## src/rtl/exec_writeback.sv

```systemverilog
// ============================================================================
//  Module   : exec_writeback
//  Purpose  : Multi-cycle execute stage with a single registered write-back
//             beat into a 16x16 register file.
//  Revision : 1.0
// ============================================================================
`default_nettype none

module exec_writeback #(
   parameter int WIDTH    = 16,
   parameter int ADDR_W   = 4,
   parameter int MUL_ITER = 16
) (
   input  logic              clk,
   input  logic              Reset,
   input  logic              start,
   input  logic [2:0]        op,
   input  logic [ADDR_W-1:0] rd_in,
   input  logic [WIDTH-1:0]  A,
   input  logic [WIDTH-1:0]  B,
   output logic              busy,
   output logic              done,
   output logic [WIDTH-1:0]  D,
   output logic [ADDR_W-1:0] Rd,
   output logic              WE,
   output logic              Z,
   output logic              C
);

   localparam int CNT_W = $clog2(MUL_ITER);
   localparam int SH_W  = $clog2(WIDTH);

   localparam logic [2:0] c_OP_ADD   = 3'b000;
   localparam logic [2:0] c_OP_SUB   = 3'b001;
   localparam logic [2:0] c_OP_AND   = 3'b010;
   localparam logic [2:0] c_OP_OR    = 3'b011;
   localparam logic [2:0] c_OP_XOR   = 3'b100;
   localparam logic [2:0] c_OP_SHL   = 3'b101;
   localparam logic [2:0] c_OP_MUL   = 3'b110;
   localparam logic [2:0] c_OP_PASSB = 3'b111;

   typedef enum logic [1:0] {
      S_IDLE = 2'd0,
      S_EXEC = 2'd1,
      S_MUL  = 2'd2,
      S_WB   = 2'd3
   } state_t;

   state_t              state_q, state_d;
   logic [WIDTH-1:0]    a_q, a_d;
   logic [WIDTH-1:0]    b_q, b_d;
   logic [2:0]          op_q, op_d;
   logic [ADDR_W-1:0]   rd_q, rd_d;
   logic [CNT_W-1:0]    cnt_q, cnt_d;
   logic [2*WIDTH-1:0]  prod_q, prod_d;
   logic [WIDTH-1:0]    d_q, d_d;
   logic [ADDR_W-1:0]   rdo_q, rdo_d;
   logic                z_q, z_d;
   logic                c_q, c_d;

   logic [WIDTH-1:0]    w_alu_res;
   logic                w_alu_c;
   logic [WIDTH:0]      w_wide;
   logic [WIDTH:0]      w_mul_sum;
   logic [2*WIDTH-1:0]  w_mul_next;

   // Single-cycle ALU on the latched operands.
   always_comb begin
      w_alu_res = '0;
      w_alu_c   = 1'b0;
      w_wide    = '0;
      case (op_q)
         c_OP_ADD: begin
            w_wide    = {1'b0, a_q} + {1'b0, b_q};
            w_alu_res = w_wide[WIDTH-1:0];
            w_alu_c   = w_wide[WIDTH];
         end
         c_OP_SUB: begin
            w_wide    = {1'b0, a_q} - {1'b0, b_q};
            w_alu_res = w_wide[WIDTH-1:0];
            w_alu_c   = w_wide[WIDTH];
         end
         c_OP_AND:   w_alu_res = a_q & b_q;
         c_OP_OR:    w_alu_res = a_q | b_q;
         c_OP_XOR:   w_alu_res = a_q ^ b_q;
         c_OP_SHL: begin
            // The bit landing in position WIDTH is the last one shifted out.
            w_wide    = {1'b0, a_q} << b_q[SH_W-1:0];
            w_alu_res = w_wide[WIDTH-1:0];
            w_alu_c   = w_wide[WIDTH];
         end
         c_OP_PASSB: w_alu_res = b_q;
         default: begin
            w_alu_res = '0;
            w_alu_c   = 1'b0;
         end
      endcase
   end

   // Shift-add step: product high half accumulates A, whole register shifts right.
   always_comb begin
      w_mul_sum  = {1'b0, prod_q[2*WIDTH-1:WIDTH]} + (prod_q[0] ? {1'b0, a_q} : '0);
      w_mul_next = {w_mul_sum, prod_q[WIDTH-1:1]};
   end

   always_comb begin
      state_d = state_q;
      a_d     = a_q;
      b_d     = b_q;
      op_d    = op_q;
      rd_d    = rd_q;
      cnt_d   = cnt_q;
      prod_d  = prod_q;
      d_d     = d_q;
      rdo_d   = rdo_q;
      z_d     = z_q;
      c_d     = c_q;

      case (state_q)
         S_EXEC: begin
            state_d = S_WB;
            d_d     = w_alu_res;
            c_d     = w_alu_c;
            z_d     = (w_alu_res == '0);
            rdo_d   = rd_q;
         end
         S_MUL: begin
            prod_d = w_mul_next;
            if (cnt_q == CNT_W'(MUL_ITER - 1)) begin
               state_d = S_WB;
               d_d     = w_mul_next[WIDTH-1:0];
               c_d     = |w_mul_next[2*WIDTH-1:WIDTH];
               z_d     = (w_mul_next[WIDTH-1:0] == '0);
               rdo_d   = rd_q;
            end else begin
               cnt_d = cnt_q + CNT_W'(1);
            end
         end
         S_WB: begin
            state_d = S_IDLE;
         end
         default: begin
            state_d = S_IDLE;
         end
      endcase

      // The edge leaving WB is also an accept point, giving a 2-cycle issue rate.
      if (start && (state_q == S_IDLE || state_q == S_WB)) begin
         a_d     = A;
         b_d     = B;
         op_d    = op;
         rd_d    = rd_in;
         cnt_d   = '0;
         prod_d  = {{WIDTH{1'b0}}, B};
         state_d = (op == c_OP_MUL) ? S_MUL : S_EXEC;
      end
   end

   always_ff @(posedge clk or negedge Reset) begin
      if (!Reset) begin
         state_q <= S_IDLE;
         a_q     <= '0;
         b_q     <= '0;
         op_q    <= '0;
         rd_q    <= '0;
         cnt_q   <= '0;
         prod_q  <= '0;
         d_q     <= '0;
         rdo_q   <= '0;
         z_q     <= 1'b0;
         c_q     <= 1'b0;
      end else begin
         state_q <= state_d;
         a_q     <= a_d;
         b_q     <= b_d;
         op_q    <= op_d;
         rd_q    <= rd_d;
         cnt_q   <= cnt_d;
         prod_q  <= prod_d;
         d_q     <= d_d;
         rdo_q   <= rdo_d;
         z_q     <= z_d;
         c_q     <= c_d;
      end
   end

   assign busy = (state_q != S_IDLE);
   assign done = (state_q == S_WB);
   assign WE   = (state_q == S_WB) && (rdo_q != '0);
   assign D    = d_q;
   assign Rd   = rdo_q;
   assign Z    = z_q;
   assign C    = c_q;

endmodule

`default_nettype wire

```

## config.mk

```make
export PLATFORM = asap7
export DESIGN_NAME = exec_writeback
export DESIGN_NICKNAME = d
export VERILOG_FILES = /design/src/rtl/exec_writeback.sv
export SDC_FILE = /design/constraint.sdc
export NUM_CORES = 1
export LEC_CHECK = 0
export BUFFER_PORTS_ARGS = -buffer_cell BUFx2_ASAP7_75t_R
export CORE_UTILIZATION = 40
export CORNER = TC
export DETAILED_ROUTE_END_ITERATION = 10
export SETUP_SLACK_MARGIN = 30.0
export SLEW_MARGIN = 20
export SYNTH_ARGS = -nofsm -noshare
export SYNTH_HDL_FRONTEND = slang
export SYNTH_SLANG_ARGS = --single-unit
```

## constraint.sdc

```tcl
# times in ps, capacitances in fF
create_clock -name clk -period 710 [get_ports clk]
set_input_delay 71 -clock clk [delete_from_list [all_inputs] [get_ports clk]]
set_output_delay 71 -clock clk [all_outputs]
set_load 2 [all_outputs]
```

# After elaboration in Yosys (flattened, before gate mapping)
# Index checks and enable logic that the tools add are counted.
[classes] eq_ne=14 bitwise=3 n_reduce_logical=14 shifts=1 n_addsub=4 mux=20
[ops] operator="$pmux W16 S7" count=1
[ops] operator="$mux W32" count=2
[ops] operator="$add A16 B16 Y17" count=2
[ops] operator="$logic_not A16 Y1" count=2
[ops] operator="$mux W16" count=2
[ops] operator="$pmux W16 S2" count=1
[ops] operator="$shl A16 B4 Y17" count=1
[ops] operator="$sub A16 B16 Y17" count=1
[ops] operator="$and A16 B16 Y16" count=1
[ops] operator="$mux W4" count=4
[ops] operator="$or A16 B16 Y16" count=1
[ops] operator="$reduce_or A16 Y1" count=1
[ops] operator="$xor A16 B16 Y16" count=1
[ops] operator="$eq A3 B3 Y1 const B" count=4
[ops] operator="$pmux W4 S2" count=1
[ops] operator="$eq A3 B2 Y1 const B" count=2
[ops] operator="$mux W2" count=3
[ops] operator="$reduce_bool A2 Y1" count=3
[ops] operator="$add A4 B1 Y4 const B" count=1
[ops] operator="$eq A2 B2 Y1 const B" count=2
[ops] operator="$eq A4 B4 Y1 const B" count=1
[ops] operator="$pmux W1 S2" count=2
[ops] operator="$pmux W2 S2" count=1
[ops] operator="$reduce_and A2 Y1" count=2
[ops] operator="other kinds (12)" count=14
[word_totals] elab_cells=67 input_bits=42 reg_bits=99 out_inout_bits=25

# Longest topological paths before layout
# Gate-level depths: netlist of run 1.
[logic_depth] word_depth=5 mapped_depth=16 depth_no_buf=12

# Worst setup path after synthesis of run 1
# Ideal clock, no wire load.
[synth_timing] path_kind="register to register" start="register prod_q[0]" end="register c_q, in the netlist C" setup_slack_ps=110.9 t_arrival_ps=590.3 synth_period_minus_slack_ps=599.1 required_time_ps=701.2 setup_ps=8.8 stages_incl_launch_ff=17 n_path_buf=4 cell_sequence="DFFASRHQNx1 BUFx6f BUFx2 BUFx2 BUFx2 OR2x2 FAx1 INVx1 OA31x2 OR4x1 OA211x2 OA21x2 XNOR2x1 OR5x1 OR4x1 OR5x1 OA31x2"
[synth_via] elab_chain_cells=5
[synth_rtl] element="from (decl)" line="55" text="logic [2*WIDTH-1:0] prod_q, prod_d;"
[synth_rtl] element="from (signal assigned)" line="179" text="prod_q <= prod_d;"
[synth_rtl] element="$mux W16" line="102" text="w_mul_sum = {1'b0, prod_q[2*WIDTH-1:WIDTH]} + (prod_q[0] ? {1'b0, a_q} : '0);"
[synth_rtl] element="$add A16 B16 Y17" line="102"
[synth_rtl] element="$reduce_or A16 Y1" line="132" text="c_d = |w_mul_next[2*WIDTH-1:WIDTH];"
[synth_rtl] element="$mux W1" line="129" text="if (cnt_q == CNT_W'(MUL_ITER - 1)) begin"
[synth_rtl] element="$pmux W1 S2" line="119" text="case (state_q)"
[synth_rtl] element="to (signal assigned)" line="171" text="c_q <= 1'b0;"
[synth_rtl] element="to (signal assigned)" line="183" text="c_q <= c_d;"
[synth_rtl] element="to (decl)" line="59" text="logic c_q, c_d;"
# No other way between the ends. The select of a mux whose other input is x is not followed.
# A chain may end at the register's enable or synchronous reset.

# Final worst setup path of run 1
[layout_timing] start="register b_q[0]" end="register z_q, in the netlist Z"
[layout_via] elab_chain_cells=4 elab_cells_between_ends=9 cone_classes="add/sub: 2; shift: 1; mux: 2; bitwise: 3; reduce/logical: 1"
[layout_rtl] element="from (decl)" line="51" text="logic [WIDTH-1:0] b_q, b_d;"
[layout_rtl] element="from (signal assigned)" line="163" text="b_q <= '0;"
[layout_rtl] element="from (signal assigned)" line="175" text="b_q <= b_d;"
[layout_rtl] element="$sub A16 B16 Y17, or another cell as far along" line="79" text="w_wide = {1'b0, a_q} - {1'b0, b_q};"
[layout_rtl] element="$pmux W16 S7 (*)" line="72" text="case (op_q)"
[layout_rtl] element="$logic_not A16 Y1 (*)" line="124" text="z_d = (w_alu_res == '0);"
[layout_rtl] element="$pmux W1 S2 (*)" line="119"
[layout_rtl] element="to (signal assigned)" line="182" text="z_q <= z_d;"
[layout_rtl] element="to (decl)" line="58" text="logic z_q, z_d;"
# Mark *: on every way between the ends. The rest lies on a longest branch, timed or not.

==> results of run 1 <==
kinds of logic (layout without fill, tap and decap cells):
family | after synthesis | count (layout) | share of synthesized area
compound gates | 344 | 344 | 0.296
simple gates | 328 | 328 | 0.219
buf+inv | 189 | 200 | 0.0821
flops | 99 | 99 | 0.279
xor+xnor | 65 | 65 | 0.0776
fa+ha+maj | 46 | 46 | 0.0465
other cells | 1 | 99 | 0.000325
power groups by stage:
stage	clock (mW)	sequential, mW	combinational, mW
finish	0.0928	0.397	1.35
detailed placement	0	0.400	1.34
CTS	0.0942	0.395	1.34
floorplan	0	0.310	1.27
global route	0.0994	0.403	1.41
global placement	0	0.400	1.34
sequential cells by signal, indices dropped and copies added, names as in the netlist:
name	flops
C	1
state_q	2
rd_q	4
Rd	4
op_q	3
D	16
b_q	16
a_q	16
prod_q	32
Z	1
cnt_q	4
metrics by stage:
stage	instances	total power [mW]	util	area [µm²]
global placement	1300	1.74	0.431	143
floorplan	1170	1.58	-	139
detailed placement	1300	1.74	0.431	143
CTS	1315	1.83	0.435	144
finish	1315	1.84	0.435	144
global route	1315	1.91	0.435	144
final timing paths:
path / startpoint / to / slack [ps]
worst max-delay path: b_q[0]$_DFFE_PN0P_ / Z$_DFFE_PN0P_ / 162
worst min-delay path: rd_in[1] / rd_q[1]$_DFFE_PN0P_ / 13
worst max register to register: b_q[0]$_DFFE_PN0P_ / Z$_DFFE_PN0P_ / 162
worst min register to register: D[15]$_DFFE_PN0P_ / D[15]$_DFFE_PN0P_ / 57
max in group asynchronous: Reset / b_q[7]$_DFFE_PN0P_ / 626
min in group asynchronous: Reset / prod_q[26]$_DFFE_PN0P_ / 21
cells in the mapped netlist (3+ instances only):
cell type,n,area (µm²)
OA31x2,4,0.875
AO221x1,31,4.52
OA21x2,47,4.80
AND2x2,42,3.67
AND3x1,70,6.12
NOR2x1,34,2.97
MAJx2,43,5.64
AO21x1,123,10.8
AND4x1,7,0.714
OA211x2,52,6.07
OAI22x1,7,1.02
NAND2x1,69,6.04
AO211x2,3,0.700
XNOR2x2,45,7.22
BUFx3,4,0.350
FAx1,3,0.612
AO222x2,3,0.525
AO22x1,9,1.18
INVx1,103,4.51
XOR2x2,18,2.89
BUFx2,79,5.76
AO32x1,13,1.52
BUFx6f,3,0.437
AOI21x1,12,1.40
OAI21x1,9,1.05
OR3x1,40,3.50
DFFASRHQNx1,99,37.5
OA22x2,8,1.17
AND5x1,6,0.700
OR5x1,4,0.467
AOI22x1,3,0.437
AOI221x1,5,1.02
AO31x2,3,0.700
OR2x2,41,3.59
AOI211x1,9,1.57
OR4x1,13,1.33
cell type report:
type,count,area share
Clock buffer,9,0.00637
Clock inverter,6,0.00435
Inverter,103,0.0312
Multi-Input combinational cell,783,0.597
Sequential cell,99,0.260
Tap cell,134,0.0271
Tie cell,99,0.0300
Timing Repair Buffer,82,0.0440
worst max-delay path: stages, from the launching register on:
cell         delay, ps
DFFASRHQNx1        125
NOR2x1              40
FAx1                44
MAJx2               35
MAJx2               28
OA22x2              25
XOR2x2              26
AO221x1             31
AOI21x1             18
AND5x1              44
AND5x1              44
AND5x1              44
AO31x2              22
layer usage:
layer,GRT usage,up-vias,wire length (µm)
M1,-,3912,-
M3,0.208,670,1740
M6,0,0,1
M4,0.0221,86,308
M5,0.0249,2,102
M2,0.252,6169,1440
M7,0,-,0
==> flow_metrics.env, run 1 <==
export IMPL_yosysWarnings=1
export IMPL_grt_total_usage=0.104
export IMPL_dp_hpwl_um=2690
export IMPL_syn_to_final_growth_pct=7.08
export IMPL_globalplace_congestion=0.595
export IMPL_grt_pass1_wl_um=5330
export IMPL_cts_setup_buffers=0
export IMPL_die_w_um=20.3
export IMPL_period_minus_slack_ps=548
export IMPL_skew_ps=5.68
export IMPL_hold_buffers=0
export IMPL_fin_ws_ps=162
export IMPL_clock_sinks=99
export IMPL_whs_path_depth=2
export IMPL_htreeDepth=3
export IMPL_fmax_ghz=1.82
export IMPL_maxSlewHeadroom=0.346
export IMPL_cts_root_buf="BUFx4"
export IMPL_num_fill_cells=1799
export IMPL_finalHoldViolCount=0
export IMPL_combPwrFrac=0.734
export IMPL_avgViaCountPerCell=8.24
export IMPL_wl_per_cell_um=2.73
export IMPL_worstPathArrival_ps=604
export IMPL_grt_pass1_vias=9345
export IMPL_p_leak_nw=102
export IMPL_die_area_um2=414
export IMPL_row_count=67
export IMPL_final_cell_mix="123 x AO21x1, 103 x INVx1, 99 x DFFASRHQNx1, 99 x TIEHIx1, 70 x AND3x1"
export IMPL_cts_tree="built"
export IMPL_ir_worst_vdd_mv=4.47
export IMPL_critical_path_required_ps=766
export IMPL_die_y_um=20.3
export IMPL_p_sw_mw=0.895
export IMPL_final_max_slew_viol_count=0
export IMPL_vias=10800
export IMPL_multiInputGateArea_um2=86.0
export IMPL_rsz0062_at_grt="false"
export IMPL_drive_gt1_frac=0.346
export IMPL_p_sw_frac=0.487
export IMPL_p_int_mw=0.945
export IMPL_ys_seq_area_frac=0.279
export IMPL_r2r_cells=12
export IMPL_seqPwrFrac=0.216
export IMPL_cts_buffers=9
export IMPL_cts_resized=0
export IMPL_worstSkewPairLatency_ps=72
export IMPL_synth_main_ff_cell="DFFASRHQNx1"
export IMPL_synthCells=1072
export IMPL_dp_slack_ps=175
export IMPL_synth_distinct_cells=41
export IMPL_clockBufferDepth=2
export IMPL_drtIter0Drc=311
export IMPL_syn_avg_cell_area_um2=0.126
export IMPL_criticalPathCategory="flop to flop"
export IMPL_pwr_density_cell_mw_per_mm2=12800
export IMPL_drt_total_wl_um=3590
export IMPL_io_buffers=66
export IMPL_power_frac_clock=0.050
export IMPL_min_period_over_period=0.772
export IMPL_setup_viol=0
export IMPL_synth_seq_cells=99
export IMPL_drc_errors=0
export IMPL_status="finished, final reports clean"
export IMPL_worst_pin_slew_ps=209
export IMPL_worstPathMaxFanout=22
export IMPL_overflow=0
export IMPL_detail_route_first_pass_iterations=4
export IMPL_cts_reportedPaths_clkPinSlew_ps=33
export IMPL_final_nets=1222
export IMPL_hp_class="input pin to flop"
export IMPL_fin_tns_setup_ps=0
export IMPL_syn_area_um2=135
export IMPL_antenna_left=0
export IMPL_core_area_um2=331
export IMPL_layout_commonest_cell="AO21x1"
export IMPL_seq_area_um2=37.5
export IMPL_startpoint_type="flop"
export IMPL_start_util=0.407
export IMPL_num_antenna_cells=0
export IMPL_hold_ws_ps=13.4
export IMPL_maxCapViolCount=0
export IMPL_io_pins=67
export IMPL_worst_setup_path_end_kind="flop"
export IMPL_async_reset_ff_frac=1.00
export IMPL_grt_max_degree=100
(Power assumes the default switching activity.)
==> run 2, diff against run 1 <==
Clock period 710 ps to 490 ps, I/O delays scaled along.
==> flow_metrics.env, run 2 (synthesized netlist as in run 1, its figures left out) <==
export IMPL_drtIter0Drc=296
export IMPL_die_area_um2=414
export IMPL_p_leak_nw=111
export IMPL_hp_start="op[1]"
export IMPL_globalplace_congestion=0.599
export IMPL_r2r_start="prod_q[0]$_DFFE_PN0P_"
export IMPL_top_register="prod_q"
export IMPL_critical_path_required_ps=557
export IMPL_layout_commonest_cell="AO21x1"
export IMPL_num_fill_cells=1799
export IMPL_antenna_left=0
export IMPL_p_sw_frac=0.474
export IMPL_p_sw_mw=1.32
export IMPL_drive_gt1_frac=0.385
export IMPL_dp_hpwl_um=2760
export IMPL_wl_m2_um=1420
export IMPL_core_area_um2=331
export IMPL_die_w_um=20.3
export IMPL_maxCapViolCount=0
export IMPL_htreeDepth=3
export IMPL_fin_area_um2=151
export IMPL_ir_worst_vdd_mv=4.67
export IMPL_min_period_over_period=0.970
export IMPL_grt_total_usage=0.104
export IMPL_period_minus_slack_ps=475
export IMPL_grt_max_degree=55
export IMPL_grt_pass1_vias=9600
export IMPL_hp_class="input pin to flop"
export IMPL_io_buffers=66
export IMPL_cts_buffers=9
export IMPL_status="finished, final reports clean"
export IMPL_worstSetupStartpoint="prod_q[0]$_DFFE_PN0P_"
export IMPL_detail_route_first_pass_iterations=4
export IMPL_seqPwrFrac=0.182
export IMPL_p_int_mw=1.47
export IMPL_syn_to_final_growth_pct=12.3
export IMPL_die_y_um=20.3
export IMPL_num_antenna_cells=0
export IMPL_pwr_density_cell_mw_per_mm2=18400
export IMPL_drt_total_wl_um=3610
export IMPL_clock_sinks=99
export IMPL_rsz0062_at_grt="true"
export IMPL_wl_per_cell_um=2.61
export IMPL_fmax_ghz=2.10
export IMPL_vias=11000
export IMPL_worst_pin_slew_ps=165
export IMPL_startpoint_type="flop"
export IMPL_r2r_cells=12
export IMPL_grt_pass1_wl_um=5360
export IMPL_cts_root_buf="BUFx4"
export IMPL_power_frac_clock=0.048
export IMPL_avgViaCountPerCell=7.98
export IMPL_criticalPathCategory="flop to flop"
export IMPL_row_count=67
export IMPL_worst_setup_path_end_kind="flop"
export IMPL_drc_errors=0
export IMPL_whs_path_depth=3
export IMPL_finalHoldViolCount=0
export IMPL_cts_reportedPaths_clkPinSlew_ps=34
export IMPL_wl_m3_um=1790
export IMPL_combPwrFrac=0.771
export IMPL_final_max_slew_viol_count=0
export IMPL_worstPathArrival_ps=543
export IMPL_io_pins=67
export IMPL_worstPathMaxFanout=4
export IMPL_maxSlewHeadroom=0.483
export IMPL_cts_tree="built"
export IMPL_fin_tns_setup_ps=0
export IMPL_clockBufferDepth=2
export IMPL_worstSkewPairLatency_ps=72
export IMPL_largest_reg_flops=32
export IMPL_final_cell_mix="123 x AO21x1, 101 x INVx1, 99 x DFFASRHQNx1, 99 x TIEHIx1, 73 x BUFx2"
export IMPL_m4_length_um=317
export IMPL_overflow=0
export IMPL_start_util=0.407
export IMPL_final_nets=1289
export IMPL_setup_viol=0
export IMPL_skew_ps=6.22
export IMPL_place_area_um2=146
==> run 2: cell count changes in the layout (fill, tap and decap cells not counted), sizes merged <==
cell | before | now
INV | 109 | 107
CKINVDC | 0 | 2
BUF | 91 | 158
==> run 2: through the flow <==
stage / hold slack [ps] / utilization / setup slack [ps] / power (mW) / instances
after global routing: 0.537 / 0.457 / 1.11 / 2.89 / 1382
after global placement: 56.9 / 0.442 / 12.6 / 2.58 / 1341
after CTS: 1.60 / 0.454 / 14.8 / 2.76 / 1374
final: 4.43 / 0.457 / 14.7 / 2.79 / 1382
after floorplan: 27.8 / - / -44.9 / 2.30 / 1170
after detailed placement: 57.7 / 0.442 / 5.19 / 2.59 / 1341
==> run 2: final timing paths <==
path | slack (ps) | endpoint
setup / recovery | 15 | C$_DFFE_PN0P_
hold / removal | 4 | op_q[1]$_DFFE_PN0P_
setup reg to reg | 15 | C$_DFFE_PN0P_
hold reg to reg | 55 | D[14]$_DFFE_PN0P_
max in group asynchronous | 373 | D[15]$_DFFE_PN0P_
min in group asynchronous | 10 | op_q[1]$_DFFE_PN0P_
==> run 2: area by class of cell <==
class / instances / area (µm²) / share of cell area
timing repair buffer: 149 / 12.8 / 0.0846
clock buffer: 9 / 0.919 / 0.00607
tie: 99 / 4.33 / 0.0286
clock inverter: 6 / 1.02 / 0.00675
multi-input combinational: 783 / 86.2 / 0.570
inverter: 103 / 4.53 / 0.0300
tap: 134 / 3.91 / 0.0258
sequential: 99 / 37.5 / 0.248
==> run 2: critical path, cell delays in order (launching register included) <==
cell	delay, ps
DFFASRHQNx1	70
OR3x1	40
FAx1	30
INVx1	22
OA31x2	30
OR4x1	34
OA211x2	40
OA21x2	32
XNOR2x1	25
OR5x1	42
OR4x1	36
OR5x1	45
OA31x2	25
==> run 2: power by group through the flow <==
stage	Sequential, mW	Combinational, mW	Clock [mW]
3_5_place_dp	0.521	2.07	0
6_report	0.507	2.15	0.133
3_3_place_gp	0.520	2.06	0
2_1_floorplan	0.450	1.85	0
5_1_grt	0.516	2.23	0.141
4_1_cts	0.510	2.12	0.134
==> run 2: what timing repair did <==
item / in CTS / in global routing
cloned: 0 / 1
pin swaps: 12 / 9
hold buffers: 7 / 1
gates resized for setup: 8 / 4
setup buffers: 11 / 6
endpoints found under the setup margin: 3 / 4
endpoints found under the hold margin: 35 / 1
==> run 2: metal layers <==
layer	up-vias	GRT usage	part of all wire
M1	4045	-	-
M2	6243	0.252	0.39
M3	659	0.213	0.50
M4	76	0.0202	0.088
M5	0	0.0189	0.023
M6	0	0	0
M7	-	0	0
==> run 3, diff against run 2 <==
Settings changed: PLACE_DENSITY set to 0.67.
==> flow_metrics.env, run 3 (synthesized netlist as in run 1, its figures left out) <==
export IMPL_cts_root_buf="BUFx4"
export IMPL_detail_route_first_pass_iterations=4
export IMPL_die_w_um=20.3
export IMPL_io_pins=67
export IMPL_worst_setup_path_end_kind="flop"
export IMPL_skew_ps=5.16
export IMPL_vias=11000
export IMPL_row_count=67
export IMPL_largest_reg_flops=32
export IMPL_setup_viol=0
export IMPL_maxSlewHeadroom=0.381
export IMPL_dp_slack_ps=9.41
export IMPL_clockBufferDepth=2
export IMPL_pwr_density_cell_mw_per_mm2=18400
export IMPL_worstPathArrival_ps=548
export IMPL_crit_slowest_cell="DFFASRHQNx1"
export IMPL_stdcell_count=1361
export IMPL_criticalPathCategory="flop to flop"
export IMPL_fin_tns_setup_ps=0
export IMPL_drtIter0Drc=383
export IMPL_rsz0062_at_grt="true"
export IMPL_use_m2=0.240
export IMPL_final_max_slew_viol_count=0
export IMPL_syn_to_final_growth_pct=10.9
export IMPL_core_area_um2=331
export IMPL_cts_tree="built"
export IMPL_hold_ws_ps=1.30
export IMPL_drc_errors=0
export IMPL_cts_buffers=9
export IMPL_grt_pass1_wl_um=5290
export IMPL_cts_reportedPaths_clkPinSlew_ps=30
export IMPL_fmax_ghz=2.09
export IMPL_num_antenna_cells=0
export IMPL_ir_worst_vdd_mv=4.52
export IMPL_antenna_left=0
export IMPL_grt_total_usage=0.101
export IMPL_total_power_mw=2.75
export IMPL_m4_usage=0.0192
export IMPL_p_leak_nw=108
export IMPL_finalHoldViolCount=0
export IMPL_grt_max_degree=56
export IMPL_drt_total_wl_um=3460
export IMPL_dp_hpwl_um=2640
export IMPL_maxCapViolCount=0
export IMPL_clock_sinks=99
export IMPL_startpoint_type="flop"
export IMPL_m3_usage=0.212
export IMPL_critPathMaxStageDelay_ps=70
export IMPL_io_buffers=66
export IMPL_min_period_over_period=0.978
export IMPL_grt_busiest_layer="M2"
export IMPL_grt_pass1_vias=9745
export IMPL_placedCellCount=1334
export IMPL_worstPathMaxFanout=4
export IMPL_worst_pin_slew_ps=198
export IMPL_final_cell_mix="123 x AO21x1, 101 x INVx1, 99 x DFFASRHQNx1, 99 x TIEHIx1, 71 x BUFx2"
export IMPL_top_register="prod_q"
export IMPL_drive_gt1_frac=0.374
export IMPL_place_area_um2=146
export IMPL_overflow=0
export IMPL_critical_path_required_ps=559
export IMPL_final_core_util=0.451
export IMPL_layout_commonest_cell="AO21x1"
export IMPL_path_cells="OR3x1 > FAx1 > INVx1 > OA31x2 > OR4x1 > OA211x2 > OA21x2 > XNOR2x1 > OR5x1 > OR4x1 > OR5x1 > OA31x2"
export IMPL_wl_per_cell_um=2.54
export IMPL_die_y_um=20.3
export IMPL_htreeDepth=3
export IMPL_avgViaCountPerCell=8.07
export IMPL_die_area_um2=414
export IMPL_start_util=0.407
export IMPL_status="finished, final reports clean"
export IMPL_fin_area_um2=149
export IMPL_period_minus_slack_ps=479
export IMPL_hp_class="input pin to async pin"
export IMPL_final_nets=1267
export IMPL_fin_ws_ps=10.6
export IMPL_globalplace_congestion=0.616
export IMPL_worstSkewPairLatency_ps=71
-- run 3: changes by cell type in the layout (fill, tap and decap cells not counted), moves of 2 or more --
cell,change
BUFx2,-2
BUFx3,-14
BUFx6f,-2
BUFx12f,-2
BUFx10,+2
-- run 3: final cells by class --
class                           count  area [µm²]
Clock buffer                       12        1.40
Clock inverter                      4        1.08
Fill cell                        1758         182
Inverter                          103        4.53
Multi-Input combinational cell    783        86.1
Sequential cell                    99        37.5
Tap cell                          134        3.91
Tie cell                           99        4.33
Timing Repair Buffer              127        10.4
-- run 3: path summary, 6_finish.rpt --
kind	slack, ps	start	to	cells past startpoint
worst max-delay path	11	prod_q[0]$_DFFE_PN0P_	C$_DFFE_PN0P_	12
worst min-delay path	1	Reset	prod_q[18]$_DFFE_PN0P_	2
worst max register to register	11	prod_q[0]$_DFFE_PN0P_	C$_DFFE_PN0P_	12
worst min register to register	55	D[14]$_DFFE_PN0P_	D[14]$_DFFE_PN0P_	1
max in group asynchronous	368	Reset	D[13]$_DFFE_PN0P_	3
min in group clk	5	A[12]	a_q[12]$_DFFE_PN0P_	3
-- run 3: power breakdown --
part	total, mW	internal (mW)	switching (mW)
registers	0.514	0.379	0.135
clock network	0.149	0.0583	0.0906
logic	2.09	1.01	1.08
total	2.75	1.45	1.31
-- run 3: timing repair --
action                     CTS  global route
hold buffers                 5             0
setup buffers                5             1
setup endpoints to repair    2             3
pin swaps                    7             1
hold endpoints to repair    14             0
resized for setup            2             1
-- run 3: worst max-delay path, delay by kind of cell, from the launching register on --
kind	cells	cell delay [ps]
AO/OA/AOI/OAI	4	128
XOR/XNOR	1	25
adder cells (fa/ha/maj)	1	33
buffers and inverters	1	23
flip-flops	1	70
AND/OR/NAND/NOR	5	199
-- run 3: per-layer routing --
layer  part of all wire  wire length [µm]
M2                 0.37              1290
M3                 0.50              1740
M4                0.099               343
M5                0.027                95
M6                    0                 0
M7                    0                 0
